## src/rtl/fetch_stage_if.sv

```systemverilog
// Instruction-memory bus between the fetch stage (master) and the instruction memory (slave).
// The memory answers the address presented this cycle and qualifies the word with imem_ready.
interface fetch_stage_if;
  logic [31:0] imem_addr;
  logic [31:0] imem_rdata;
  logic        imem_ready;

  modport master (
    output imem_addr,
    input  imem_rdata,
    input  imem_ready
  );

  modport slave (
    input  imem_addr,
    output imem_rdata,
    output imem_ready
  );
endinterface

```

## src/rtl/fetch_stage.sv

```systemverilog
// RV32I instruction-fetch stage and IF/ID pipeline register.
// Owns the PC, fetches from instruction memory, and turns execute-stage redirects into bubbles.
module fetch_stage #(
  parameter logic [31:0] RESET_PC  = 32'h0000_0000,
  parameter logic [31:0] NOP_INSTR = 32'h0000_0013
) (
  input  logic                 clk,
  input  logic                 rst,
  input  logic                 stall,
  input  logic [1:0]           PCSrc,
  input  logic [31:0]          PC_target,
  input  logic [31:0]          aluResult,
  input  logic                 jalr,
  fetch_stage_if.master        imem,
  output logic [31:0]          if_id_instr,
  output logic [31:0]          if_id_pc,
  output logic [31:0]          if_id_pc4,
  output logic                 if_id_valid,
  output logic                 flush_ex
);

  typedef enum logic [1:0] {
    BOOT    = 2'd0,
    RUN     = 2'd1,
    MEMWAIT = 2'd2
  } state_t;

  state_t      state;
  logic [31:0] pc;
  logic [31:0] pc_plus4;
  logic        redirect;
  logic [31:0] redirect_target;

  // NOTE: every signal written in always_comb gets a default first, so no path can infer a latch.
  always_comb begin
    redirect        = (PCSrc != 2'b00);
    redirect_target = PC_target;
    if (PCSrc[1] && jalr) begin
      // JALR clears bit 0 of the computed address.
      redirect_target = aluResult & 32'hFFFF_FFFE;
    end
  end

  // Modulo-2^32 add: a fetch at 32'hFFFF_FFFC continues at 0.
  assign pc_plus4       = pc + 32'd4;
  assign flush_ex       = redirect & ~rst;
  assign imem.imem_addr = pc;

  // NOTE: sequential state uses non-blocking assignments only, so every register
  // samples the pre-edge values and ordering inside the block does not matter.
  always_ff @(posedge clk) begin
    if (rst) begin
      pc          <= RESET_PC;
      if_id_instr <= NOP_INSTR;
      if_id_pc    <= '0;
      if_id_pc4   <= '0;
      if_id_valid <= 1'b0;
      state       <= BOOT;
    end else if (redirect) begin
      // Wrong-path fetch is dropped, even if the memory is answering right now.
      pc          <= redirect_target;
      if_id_instr <= NOP_INSTR;
      if_id_pc    <= '0;
      if_id_pc4   <= '0;
      if_id_valid <= 1'b0;
      state       <= RUN;
    end else if (!stall) begin
      case (state)
        BOOT: begin
          state <= RUN;
        end
        RUN, MEMWAIT: begin
          if (imem.imem_ready) begin
            if_id_instr <= imem.imem_rdata;
            if_id_pc    <= pc;
            if_id_pc4   <= pc_plus4;
            if_id_valid <= 1'b1;
            pc          <= pc_plus4;
            state       <= RUN;
          end else begin
            if_id_instr <= NOP_INSTR;
            if_id_pc    <= '0;
            if_id_pc4   <= '0;
            if_id_valid <= 1'b0;
            state       <= MEMWAIT;
          end
        end
        default: begin
          state <= RUN;
        end
      endcase
    end
  end

endmodule

```

## src/flat_wrapper.sv

```systemverilog
// flat-port wrapper written by rule: the top's interface ports become plain ports
module fetch_stage_flat 
#(
  parameter logic [31:0] RESET_PC  = 32'h0000_0000,
  parameter logic [31:0] NOP_INSTR = 32'h0000_0013
)
  (clk, rst, stall, PCSrc, PC_target, aluResult, jalr, if_id_instr, if_id_pc, if_id_pc4, if_id_valid, flush_ex, imem_imem_addr, imem_imem_rdata, imem_imem_ready);
  fetch_stage_if imem_i ();
  input  logic clk;
  input  logic rst;
  input  logic stall;
  input  logic [1:0] PCSrc;
  input  logic [31:0] PC_target;
  input  logic [31:0] aluResult;
  input  logic jalr;
  output logic [31:0] if_id_instr;
  output logic [31:0] if_id_pc;
  output logic [31:0] if_id_pc4;
  output logic if_id_valid;
  output logic flush_ex;
  output wire logic [$bits(imem_i.imem_addr)-1:0] imem_imem_addr;
  input wire logic [$bits(imem_i.imem_rdata)-1:0] imem_imem_rdata;
  input wire logic [$bits(imem_i.imem_ready)-1:0] imem_imem_ready;
  assign imem_imem_addr = imem_i.imem_addr;
  assign imem_i.imem_rdata = imem_imem_rdata;
  assign imem_i.imem_ready = imem_imem_ready;
  fetch_stage #(.RESET_PC(RESET_PC), .NOP_INSTR(NOP_INSTR)) u_core (.clk(clk), .rst(rst), .stall(stall), .PCSrc(PCSrc), .PC_target(PC_target), .aluResult(aluResult), .jalr(jalr), .imem(imem_i), .if_id_instr(if_id_instr), .if_id_pc(if_id_pc), .if_id_pc4(if_id_pc4), .if_id_valid(if_id_valid), .flush_ex(flush_ex));
endmodule
```

## config.mk

```make
export PLATFORM = asap7
export DESIGN_NAME = fetch_stage_flat
export DESIGN_NICKNAME = d
export VERILOG_FILES = /design/src/rtl/fetch_stage_if.sv /design/src/rtl/fetch_stage.sv /design/src/flat_wrapper.sv
export SDC_FILE = /design/constraint.sdc
export NUM_CORES = 1
export LEC_CHECK = 0
export ABC_CLOCK_PERIOD_IN_PS = 305
export BUFFER_PORTS_ARGS = -buffer_cell BUFx2_ASAP7_75t_R
export CORE_MARGIN = 1
export CORE_UTILIZATION = 46
export CORNER = TC
export DETAILED_ROUTE_END_ITERATION = 10
export PLACE_DENSITY = 0.78
export SLEW_MARGIN = 20
export SYNTH_ARGS = -nofsm -noshare
export SYNTH_HDL_FRONTEND = slang
export SYNTH_SLANG_ARGS = --single-unit
```

## constraint.sdc

```tcl
# times in ps, capacitances in fF
create_clock -name clk -period 305 [get_ports clk]
set_clock_uncertainty 10 [all_clocks]
set_input_delay 61 -clock clk [delete_from_list [all_inputs] [get_ports clk]]
set_output_delay 61 -clock clk [all_outputs]
set_load 5 [all_outputs]
```

==> reports/qor.txt, run 1 <==
Clock Latency Late Sink -> 85 ps
CP Max Fanout -> 6
final hold violations -> 0
Yosys reg bits -> 129
H-tree depth -> 4
Detailed Route Iter0 Violations -> 207
share of layout cells above drive strength 1 -> 0.4289
Post-Place Setup Slack -> -0.9391 ps
crit-path max cell delay -> 57 ps
vias in the first global route -> 6784
worst min path class -> input port to flip-flop
CP dominant cell by count -> OR4x1
largest net degree at the start of global routing -> 48
final worst slack -> -4.009 ps
hold path start -> PC_target[0]
area of the mapped netlist -> 82.74 um2
DR WL M3 -> 1.055 mm
die span in x -> 15.41 um
Max VDD drop -> 4.389 mV
ys async rst share -> 0
sequential-to-total area share from yosys stat -> 0.4546
# DRC -> 0
Hold Path Sink -> u_core.imem.imem_addr[0]$_SDFFE_PP0P_
Final HPWL DP -> 1.697 mm
Reg area -> 37.62 um2
Worst R2R Start -> u_core.imem.imem_addr[6]$_SDFFE_PP0P_
Root Driver -> BUFx4
placed inst area -> 103.6 um2
Die Ht -> 15.41 um
antenna violation net count after detailed routing -> 0
Slew HR -> 0.6896
WS Path Type -> flip-flop to flip-flop
Yosys warnings -> 1
Syn Area/Cell -> 0.1281 um2
Core Region -> 176.5 um2
synthesized instance count -> 646
Reg clk slew, reported paths -> 16 ps
fin crit share -> 1.013
Least-Margin Pin Slew -> 99.32 ps
max_cap viols -> 0
Wirelength per Cell -> 2.193 um
reg2reg setup slack -> -4 ps
drt pass-1 iters -> 6
Vias -> 7506
Top FF cell, synth -> DFFHQNx1
Total Nets Final -> 1039
CP max stage cell -> OR5x1
Max Slew Vio Count -> 0
commonest non-fill, non-tap cell in the layout -> BUFx2
CP startpoint kind -> flip-flop
post-route design area -> 112.9 um2
ANT cells -> 0
failing checks -> setup timing
status -> complete, but fails checks
All-Layer GR Usage -> 0.1141
post-synth net total -> 749
WL final -> 2.296 mm
via/cell ratio -> 7.169
endpoints failing setup -> 4
R2R depth -> 6
clock sinks -> 129
Hold Slack -> 4.159 ps
crit end category -> flip-flop
worst-path cell chain -> OR5x1 > OR4x1 > BUFx6f > OR4x1 > XNOR2x2 > AO32x1
required time worst endpoint -> 364 ps
I/O pins -> 233
Syn-to-layout area delta -> 36.46%
WP data arrival -> 368 ps
IO buf count -> 231
Filler cells -> 904
area leader, netlist -> DFFHQNx1
largest cells by area after synthesis -> DFFHQNx1 45%, AO32x1 14%, INVx1 7.1%, AO21x1 6.1%, BUFx2 4.8%
most frequent cells in the layout -> 265 x BUFx2, 134 x INVx1, 129 x DFFHQNx1
Clock Tree Buf Depth -> 2
starting density of the core -> 0.4689
Reg-to-Reg End -> u_core.if_id_pc4[24]$_SDFFE_PP0P_
Yosys cell types -> 31
CTS tree -> built
DR WL M4 -> 313 um
std cell rows -> 49
global route total overflow -> 0
leakage -> 108.5 nW
hold path cells -> 3
die area -> 237.5 um2
RSZ-0062 raised after global routing -> true
area of the multi-input gates -> 35.05 um2
Num CTS Buffers -> 17
DRT M2 WL -> 832 um
first-pass GRT wire length -> 3.482 mm
Final min period -> 309.0 ps
area share of the largest cell type after synthesis -> 0.4546
Core Util, Final -> 0.6398
gp weighted congestion -> 0.5635
setup tns final -> -10.31 ps
Max Freq -> 3.236 GHz
pwr dens -> 11490 mW/mm2
## what timing repair did
action,4_1_cts,5_1_grt
setup buffers,0,4
gates resized for setup,1,3
hold buffers,34,1
hold endpoints to repair,33,1
gates cloned,0,1
pin swaps,5,8
setup endpoints to repair,1,9
## sequential cells by signal (all words and copies together), names as in the netlist
signal / cells
u_core.imem.imem_addr: 32
u_core.if_id_pc4: 32
u_core.state: 2
u_core.if_id_instr: 32
u_core.if_id_valid: 1
u_core.if_id_pc: 30
## cell families after synthesis
family	share of synthesized area
AOI/OAI and AO/OA	0.2719
xor gates and xnor gates	0.02749
buffers and inverters	0.1235
DFF	0.4546
and+or+nand+nor	0.1225
## how the worst max path moves through the flow
stage / from / to / cells after the start
floorplan: u_core.imem.imem_addr[3]$_SDFFE_PP0P_ / u_core.imem.imem_addr[23]$_SDFFE_PP0P_ / 7
global placement: u_core.imem.imem_addr[6]$_SDFFE_PP0P_ / u_core.imem.imem_addr[21]$_SDFFE_PP0P_ / 6
detailed placement: u_core.imem.imem_addr[6]$_SDFFE_PP0P_ / u_core.imem.imem_addr[21]$_SDFFE_PP0P_ / 6
CTS: u_core.imem.imem_addr[6]$_SDFFE_PP0P_ / u_core.imem.imem_addr[21]$_SDFFE_PP0P_ / 6
global route: u_core.imem.imem_addr[6]$_SDFFE_PP0P_ / u_core.if_id_pc4[24]$_SDFFE_PP0P_ / 6
finish: u_core.imem.imem_addr[6]$_SDFFE_PP0P_ / u_core.if_id_pc4[24]$_SDFFE_PP0P_ / 6
## layer usage
layer,vias up,track usage,part of all wire
M6,0,0,0
M3,668,0.2114,0.46
M1,2872,-,-
M7,-,0,0
M4,121,0.04809,0.14
M2,3845,0.2628,0.36
M5,0,0.03880,0.042
## through the flow
step | power, W | instances
floorplan | 0.0006437 | 646
global placement | 0.0007015 | 975
detailed placement | 0.0007023 | 975
CTS | 0.001302 | 1041
global route | 0.001324 | 1047
finish | 0.001297 | 1047
## where the power goes
part | leakage (nW) | internal [W] | switching [W]
clock | 8.99 | 0.000373 | 0.000228
combinational | 71.1 | 0.0000795 | 0.0000920
sequential | 28.5 | 0.000517 | 0.00000791
## worst max-delay path, delay by kind of cell, from the launching register on
family                 cells  cell delay, ps
XOR/XNOR                   1              33
flip-flops                 1              52
AND/OR/NAND/NOR            3             149
AO/OA/AOI/OAI              1              24
buffers and inverters      1              25
## synthesized netlist by cell type (all sizes together) (4+ instances only)
library cell  instances
AO32                 96
DFFHQN              129
OR5                   6
OAI21                16
NAND2                14
OR3                  13
INV                 135
OR4                  18
OR2                   7
XNOR2                12
OA211                 5
AND2                  6
BUF                  57
AND3                 37
AO221                 4
AO21                 58
AO222                 4
NOR2                  5
OA21                  7
## final cells by class
cell class,count,share of cell area
clock buffers,22,0.04507
clock inverters,10,0.01059
inverters,135,0.05243
multi-input cells,325,0.3104
flip-flops and latches,129,0.3332
well taps,98,0.02531
repair buffers,328,0.2230
No activity file was read; power rests on OpenSTA's default activity.
==> inputs of run 2 (changes only) <==
--- a/config.mk
+++ b/config.mk
@@ -6,12 +6,13 @@
 export NUM_CORES = 1
 export LEC_CHECK = 0
 export ABC_CLOCK_PERIOD_IN_PS = 305
-export BUFFER_PORTS_ARGS = -buffer_cell BUFx2_ASAP7_75t_R
 export CORE_MARGIN = 1
-export CORE_UTILIZATION = 46
+export CORE_UTILIZATION = 51
 export CORNER = TC
 export DETAILED_ROUTE_END_ITERATION = 10
-export PLACE_DENSITY = 0.78
+export DONT_BUFFER_PORTS = 1
+export PLACE_DENSITY = 0.71
+export RECOVER_POWER = 50
 export SLEW_MARGIN = 20
 export SYNTH_ARGS = -nofsm -noshare
 export SYNTH_HDL_FRONTEND = slang
==> reports/qor.txt, run 2 (synthesis results as in run 1) <==
failing checks -> setup timing
status -> complete, but fails checks
Core Region -> 157.6 um2
hold path cells -> 3
most frequent cells in the layout -> 135 x INVx1, 129 x DFFHQNx1, 97 x BUFx2
Max VDD drop -> 3.840 mV
reg2reg setup slack -> -4 ps
worst min path class -> input port to flip-flop
Max Freq -> 3.239 GHz
std cell rows -> 46
Wirelength per Cell -> 2.558 um
drt pass-1 iters -> 4
pwr dens -> 12170 mW/mm2
# DRC -> 0
crit end category -> flip-flop
Num CTS Buffers -> 17
worst-path cell chain -> OR5x1 > OR4x2 > OR4x1 > XNOR2x2 > AO32x1
Clock Latency Late Sink -> 84 ps
die area -> 217.2 um2
first-pass GRT wire length -> 3.297 mm
CP max stage cell -> OR4x2
Root Driver -> BUFx4
die span in x -> 14.74 um
vias in the first global route -> 6414
WP data arrival -> 368 ps
post-route design area -> 97.44 um2
H-tree depth -> 4
R2R depth -> 5
Total Nets Final -> 849
endpoints failing setup -> 5
WL final -> 2.177 mm
WS Path Type -> flip-flop to flip-flop
placed inst area -> 85.12 um2
Reg clk slew, reported paths -> 16 ps
crit-path max cell delay -> 62 ps
final hold violations -> 0
I/O pins -> 233
Clock Tree Buf Depth -> 2
RSZ-0062 raised after global routing -> true
hold path start -> aluResult[10]
clock sinks -> 129
CTS tree -> built
Final HPWL DP -> 1.513 mm
Die Ht -> 14.74 um
Least-Margin Pin Slew -> 132.6 ps
Hold Path Sink -> u_core.imem.imem_addr[10]$_SDFFE_PP0P_
fin crit share -> 1.012
share of layout cells above drive strength 1 -> 0.2846
Detailed Route Iter0 Violations -> 249
max_cap viols -> 0
Post-Place Cells -> 722
commonest non-fill, non-tap cell in the layout -> INVx1
ANT cells -> 0
IO buf count -> 0
Max Slew Vio Count -> 0
leakage -> 87.31 nW
Power, Total -> 0.001186 W
largest net degree at the start of global routing -> 62
antenna violation net count after detailed routing -> 0
gp weighted congestion -> 0.5429
fin cells -> 851
All-Layer GR Usage -> 0.1214
Reg-to-Reg End -> u_core.if_id_pc4[24]$_SDFFE_PP0P_
Worst R2R Start -> u_core.imem.imem_addr[4]$_SDFFE_PP0P_
Syn-to-layout area delta -> 17.76%
Slew HR -> 0.5856
Vias -> 6788
Final min period -> 308.8 ps
final worst slack -> -3.783 ps
global route total overflow -> 0
CP Max Fanout -> 7
starting density of the core -> 0.5250
via/cell ratio -> 7.976
CP startpoint kind -> flip-flop
required time worst endpoint -> 364 ps
Hold Slack -> 4.715 ps
## run 2: changes by cell type in the layout (fill, tap and decap cells not counted), sizes merged
cell,change
INV,+4
CKINVDC,-1
BUF,-193
## run 2: critical path, delay by kind of cell, from the launching register on
family	cells	cell delay, ps
AOI/OAI and AO/OA	1	24
and+or+nand+nor	3	170
DFF	1	54
xor gates and xnor gates	1	33
## run 2: worst max path at each step
| stage | slack, ps | start | endpoint | cells after the start |
|---|---|---|---|---|
| final | -4 | u_core.imem.imem_addr[4]$_SDFFE_PP0P_ | u_core.if_id_pc4[24]$_SDFFE_PP0P_ | 5 |
| after global routing | -10 | u_core.imem.imem_addr[2]$_SDFFE_PP0P_ | u_core.if_id_pc4[16]$_SDFFE_PP0P_ | 6 |
| after CTS | -4 | u_core.imem.imem_addr[6]$_SDFFE_PP0P_ | u_core.imem.imem_addr[23]$_SDFFE_PP0P_ | 5 |
| after detailed placement | -8 | u_core.imem.imem_addr[5]$_SDFFE_PP0P_ | u_core.if_id_pc4[24]$_SDFFE_PP0P_ | 5 |
| after global placement | -7 | u_core.imem.imem_addr[6]$_SDFFE_PP0P_ | u_core.if_id_pc4[16]$_SDFFE_PP0P_ | 6 |
| after floorplan | -24 | u_core.imem.imem_addr[3]$_SDFFE_PP0P_ | u_core.imem.imem_addr[23]$_SDFFE_PP0P_ | 7 |
## run 2: area by class of cell
cell class                      count  area, um2
Inverter                          135      5.905
Sequential cell                   129      37.62
Timing Repair Buffer              138      10.95
Multi-Input combinational cell    325      35.05
Clock inverter                     13      1.225
Tap cell                           92      2.683
Clock buffer                       19      4.010
Fill cell                         790      60.17
## run 2: what timing repair did
action | 4_1_cts | 5_1_grt
hold buffers | 88 | 8
endpoints found under the hold margin | 56 | 4
setup endpoints to repair | 10 | 21
gates cloned | 0 | 0
pin swaps | 4 | 2
setup buffers | 0 | 1
resized for setup | 1 | 1
## run 2: where the power goes
group / internal (W) / switching (W) / total (W)
Combinational: 0.0000558 / 0.0000794 / 0.000135
Sequential: 0.000517 / 0.00000795 / 0.000525
Clock: 0.000298 / 0.000228 / 0.000526
## run 2: routing by layer
layer / track usage / part of all wire / wire length, um
M7: 0 / 0 / 0
M5: 0.05097 / 0.070 / 152
M6: 0 / 0 / 0
M4: 0.06337 / 0.15 / 326
M2: 0.2506 / 0.34 / 730
M3: 0.2332 / 0.44 / 966
## run 2: per-stage QoR
stage / setup TNS (ps) / utilization / worst slack [ps]
detailed placement: -27.03 / 0.5401 / -7.621
global route: -77.01 / 0.6182 / -10.38
global placement: -19.83 / 0.5401 / -6.678
finish: -13.14 / 0.6182 / -3.783
floorplan: -264.5 / - / -23.60
CTS: -12.10 / 0.6141 / -3.750
==> inputs of run 3 (changes only) <==
--- a/config.mk
+++ b/config.mk
@@ -7,11 +7,12 @@
 export LEC_CHECK = 0
 export ABC_CLOCK_PERIOD_IN_PS = 305
 export CORE_MARGIN = 1
-export CORE_UTILIZATION = 51
+export CORE_UTILIZATION = 55
 export CORNER = TC
 export DETAILED_ROUTE_END_ITERATION = 10
 export DONT_BUFFER_PORTS = 1
-export PLACE_DENSITY = 0.71
+export MAX_ROUTING_LAYER = M5
+export PLACE_DENSITY = 0.76
 export RECOVER_POWER = 50
 export SLEW_MARGIN = 20
 export SYNTH_ARGS = -nofsm -noshare
==> reports/qor.txt, run 3 (synthesis results as in run 1) <==
vias in the first global route -> 6265
starting density of the core -> 0.5580
largest net degree at the start of global routing -> 74
fin crit share -> 1.023
CP Max Fanout -> 7
hold path start -> rst
std cell rows -> 45
pwr dens -> 12740 mW/mm2
Die Ht -> 14.27 um
IO buf count -> 0
WP data arrival -> 370 ps
Total Nets Final -> 848
RSZ-0062 raised after global routing -> true
die area -> 203.5 um2
DR WL M4 -> 307 um
area of the multi-input gates -> 35.12 um2
I/O pins -> 233
Slew HR -> 0.5871
Least-Margin Pin Slew -> 132.1 ps
Max Freq -> 3.205 GHz
Wirelength per Cell -> 2.550 um
Reg clk slew, reported paths -> 16 ps
Reg-to-Reg End -> u_core.if_id_pc4[24]$_SDFFE_PP0P_
failing checks -> setup timing
required time worst endpoint -> 363 ps
Final min period -> 312.0 ps
WL final -> 2.162 mm
clock sinks -> 129
die span in x -> 14.27 um
Hold Slack -> 4.546 ps
most frequent cells in the layout -> 135 x INVx1, 129 x DFFHQNx1, 96 x AO32x1
Filler cells -> 705
Worst R2R Start -> u_core.imem.imem_addr[6]$_SDFFE_PP0P_
Vias -> 6838
DR WL M3 -> 1.000 mm
hold path cells -> 3
R2R depth -> 5
WS Path Type -> flip-flop to flip-flop
Max Slew Vio Count -> 0
Max VDD drop -> 5.223 mV
Root Driver -> BUFx4
Hold Path Sink -> u_core.imem.imem_addr[12]$_SDFFE_PP0P_
Post-Place Setup Slack -> -12.21 ps
DRT M2 WL -> 718 um
Reg area -> 37.62 um2
Num CTS Buffers -> 17
commonest non-fill, non-tap cell in the layout -> INVx1
gp weighted congestion -> 0.6230
antenna violation net count after detailed routing -> 0
reg2reg setup slack -> -7 ps
Clock Tree Buf Depth -> 2
worst min path class -> input port to flip-flop
# DRC -> 0
drt pass-1 iters -> 4
Syn-to-layout area delta -> 18.66%
first-pass GRT wire length -> 3.238 mm
final worst slack -> -7.017 ps
max_cap viols -> 0
endpoints failing setup -> 12
via/cell ratio -> 8.064
CP startpoint kind -> flip-flop
All-Layer GR Usage -> 0.1617
ANT cells -> 0
CTS tree -> built
Final HPWL DP -> 1.490 mm
global route total overflow -> 0
H-tree depth -> 4
Clock Latency Late Sink -> 84 ps
share of layout cells above drive strength 1 -> 0.2863
Core Region -> 148.3 um2
final hold violations -> 0
Detailed Route Iter0 Violations -> 278
status -> complete, but fails checks
crit end category -> flip-flop
leakage -> 88.99 nW
run 3: power by group:
part | switching, W | internal [W] | leakage, nW | total [W]
Sequential | 0.00000760 | 0.000517 | 28.5 | 0.000525
Clock | 0.000218 | 0.000372 | 8.73 | 0.000590
Combinational | 0.0000798 | 0.0000559 | 51.8 | 0.000136
run 3: worst max-delay path by stage:
stage,startpoint,cells after the start,slack (ps),to
floorplan,u_core.imem.imem_addr[3]$_SDFFE_PP0P_,7,-24,u_core.imem.imem_addr[23]$_SDFFE_PP0P_
CTS,u_core.imem.imem_addr[6]$_SDFFE_PP0P_,5,-6,u_core.imem.imem_addr[23]$_SDFFE_PP0P_
finish,u_core.imem.imem_addr[6]$_SDFFE_PP0P_,5,-7,u_core.if_id_pc4[24]$_SDFFE_PP0P_
global route,u_core.imem.imem_addr[6]$_SDFFE_PP0P_,5,-13,u_core.if_id_pc4[24]$_SDFFE_PP0P_
global placement,u_core.imem.imem_addr[6]$_SDFFE_PP0P_,6,-6,u_core.if_id_pc4[16]$_SDFFE_PP0P_
detailed placement,u_core.imem.imem_addr[6]$_SDFFE_PP0P_,6,-12,u_core.imem.imem_addr[16]$_SDFFE_PP0P_
run 3: metal layers:
metal,global-route usage,part of all wire,up-vias
M2,0.2632,0.33,3517
M4,0.05182,0.14,152
M7,-,0,-
M5,0.05201,0.063,0
M1,-,-,2490
M3,0.2426,0.46,679
M6,-,0,0
run 3: stage by stage:
step	total power (W)	utilization	area [um2]	TNS, ps	std cells
6_report	0.001251	0.6621	98.18	-39.21	848
3_5_place_dp	0.0006588	0.5736	85.06	-49.68	720
4_1_cts	0.001250	0.6588	97.69	-31.40	843
2_1_floorplan	0.0006437	-	82.95	-264.5	646
5_1_grt	0.001273	0.6621	98.18	-113.0	848
3_3_place_gp	0.0006572	0.5736	85.06	-17.24	720
run 3: layout make-up:
cell class,count,area share
flip-flops and latches,129,0.3831
multi-input cells,325,0.3577
repair buffers,137,0.1118
inverters,135,0.06014
clock buffers,25,0.05391
well taps,90,0.02673
clock inverters,7,0.006534
run 3: repair_timing:
action	CTS	global route
resized for setup	2	3
pin swaps	0	2
hold buffers	90	2
hold endpoints to repair	55	2
endpoints found under the setup margin	15	26
setup buffers	1	3
run 3: critical path, cell delays in order, from the launching register on:
cell      delay [ps]
DFFHQNx1          54
OR5x1             62
OR4x2             64
OR4x1             49
XNOR2x2           33
AO32x1            24
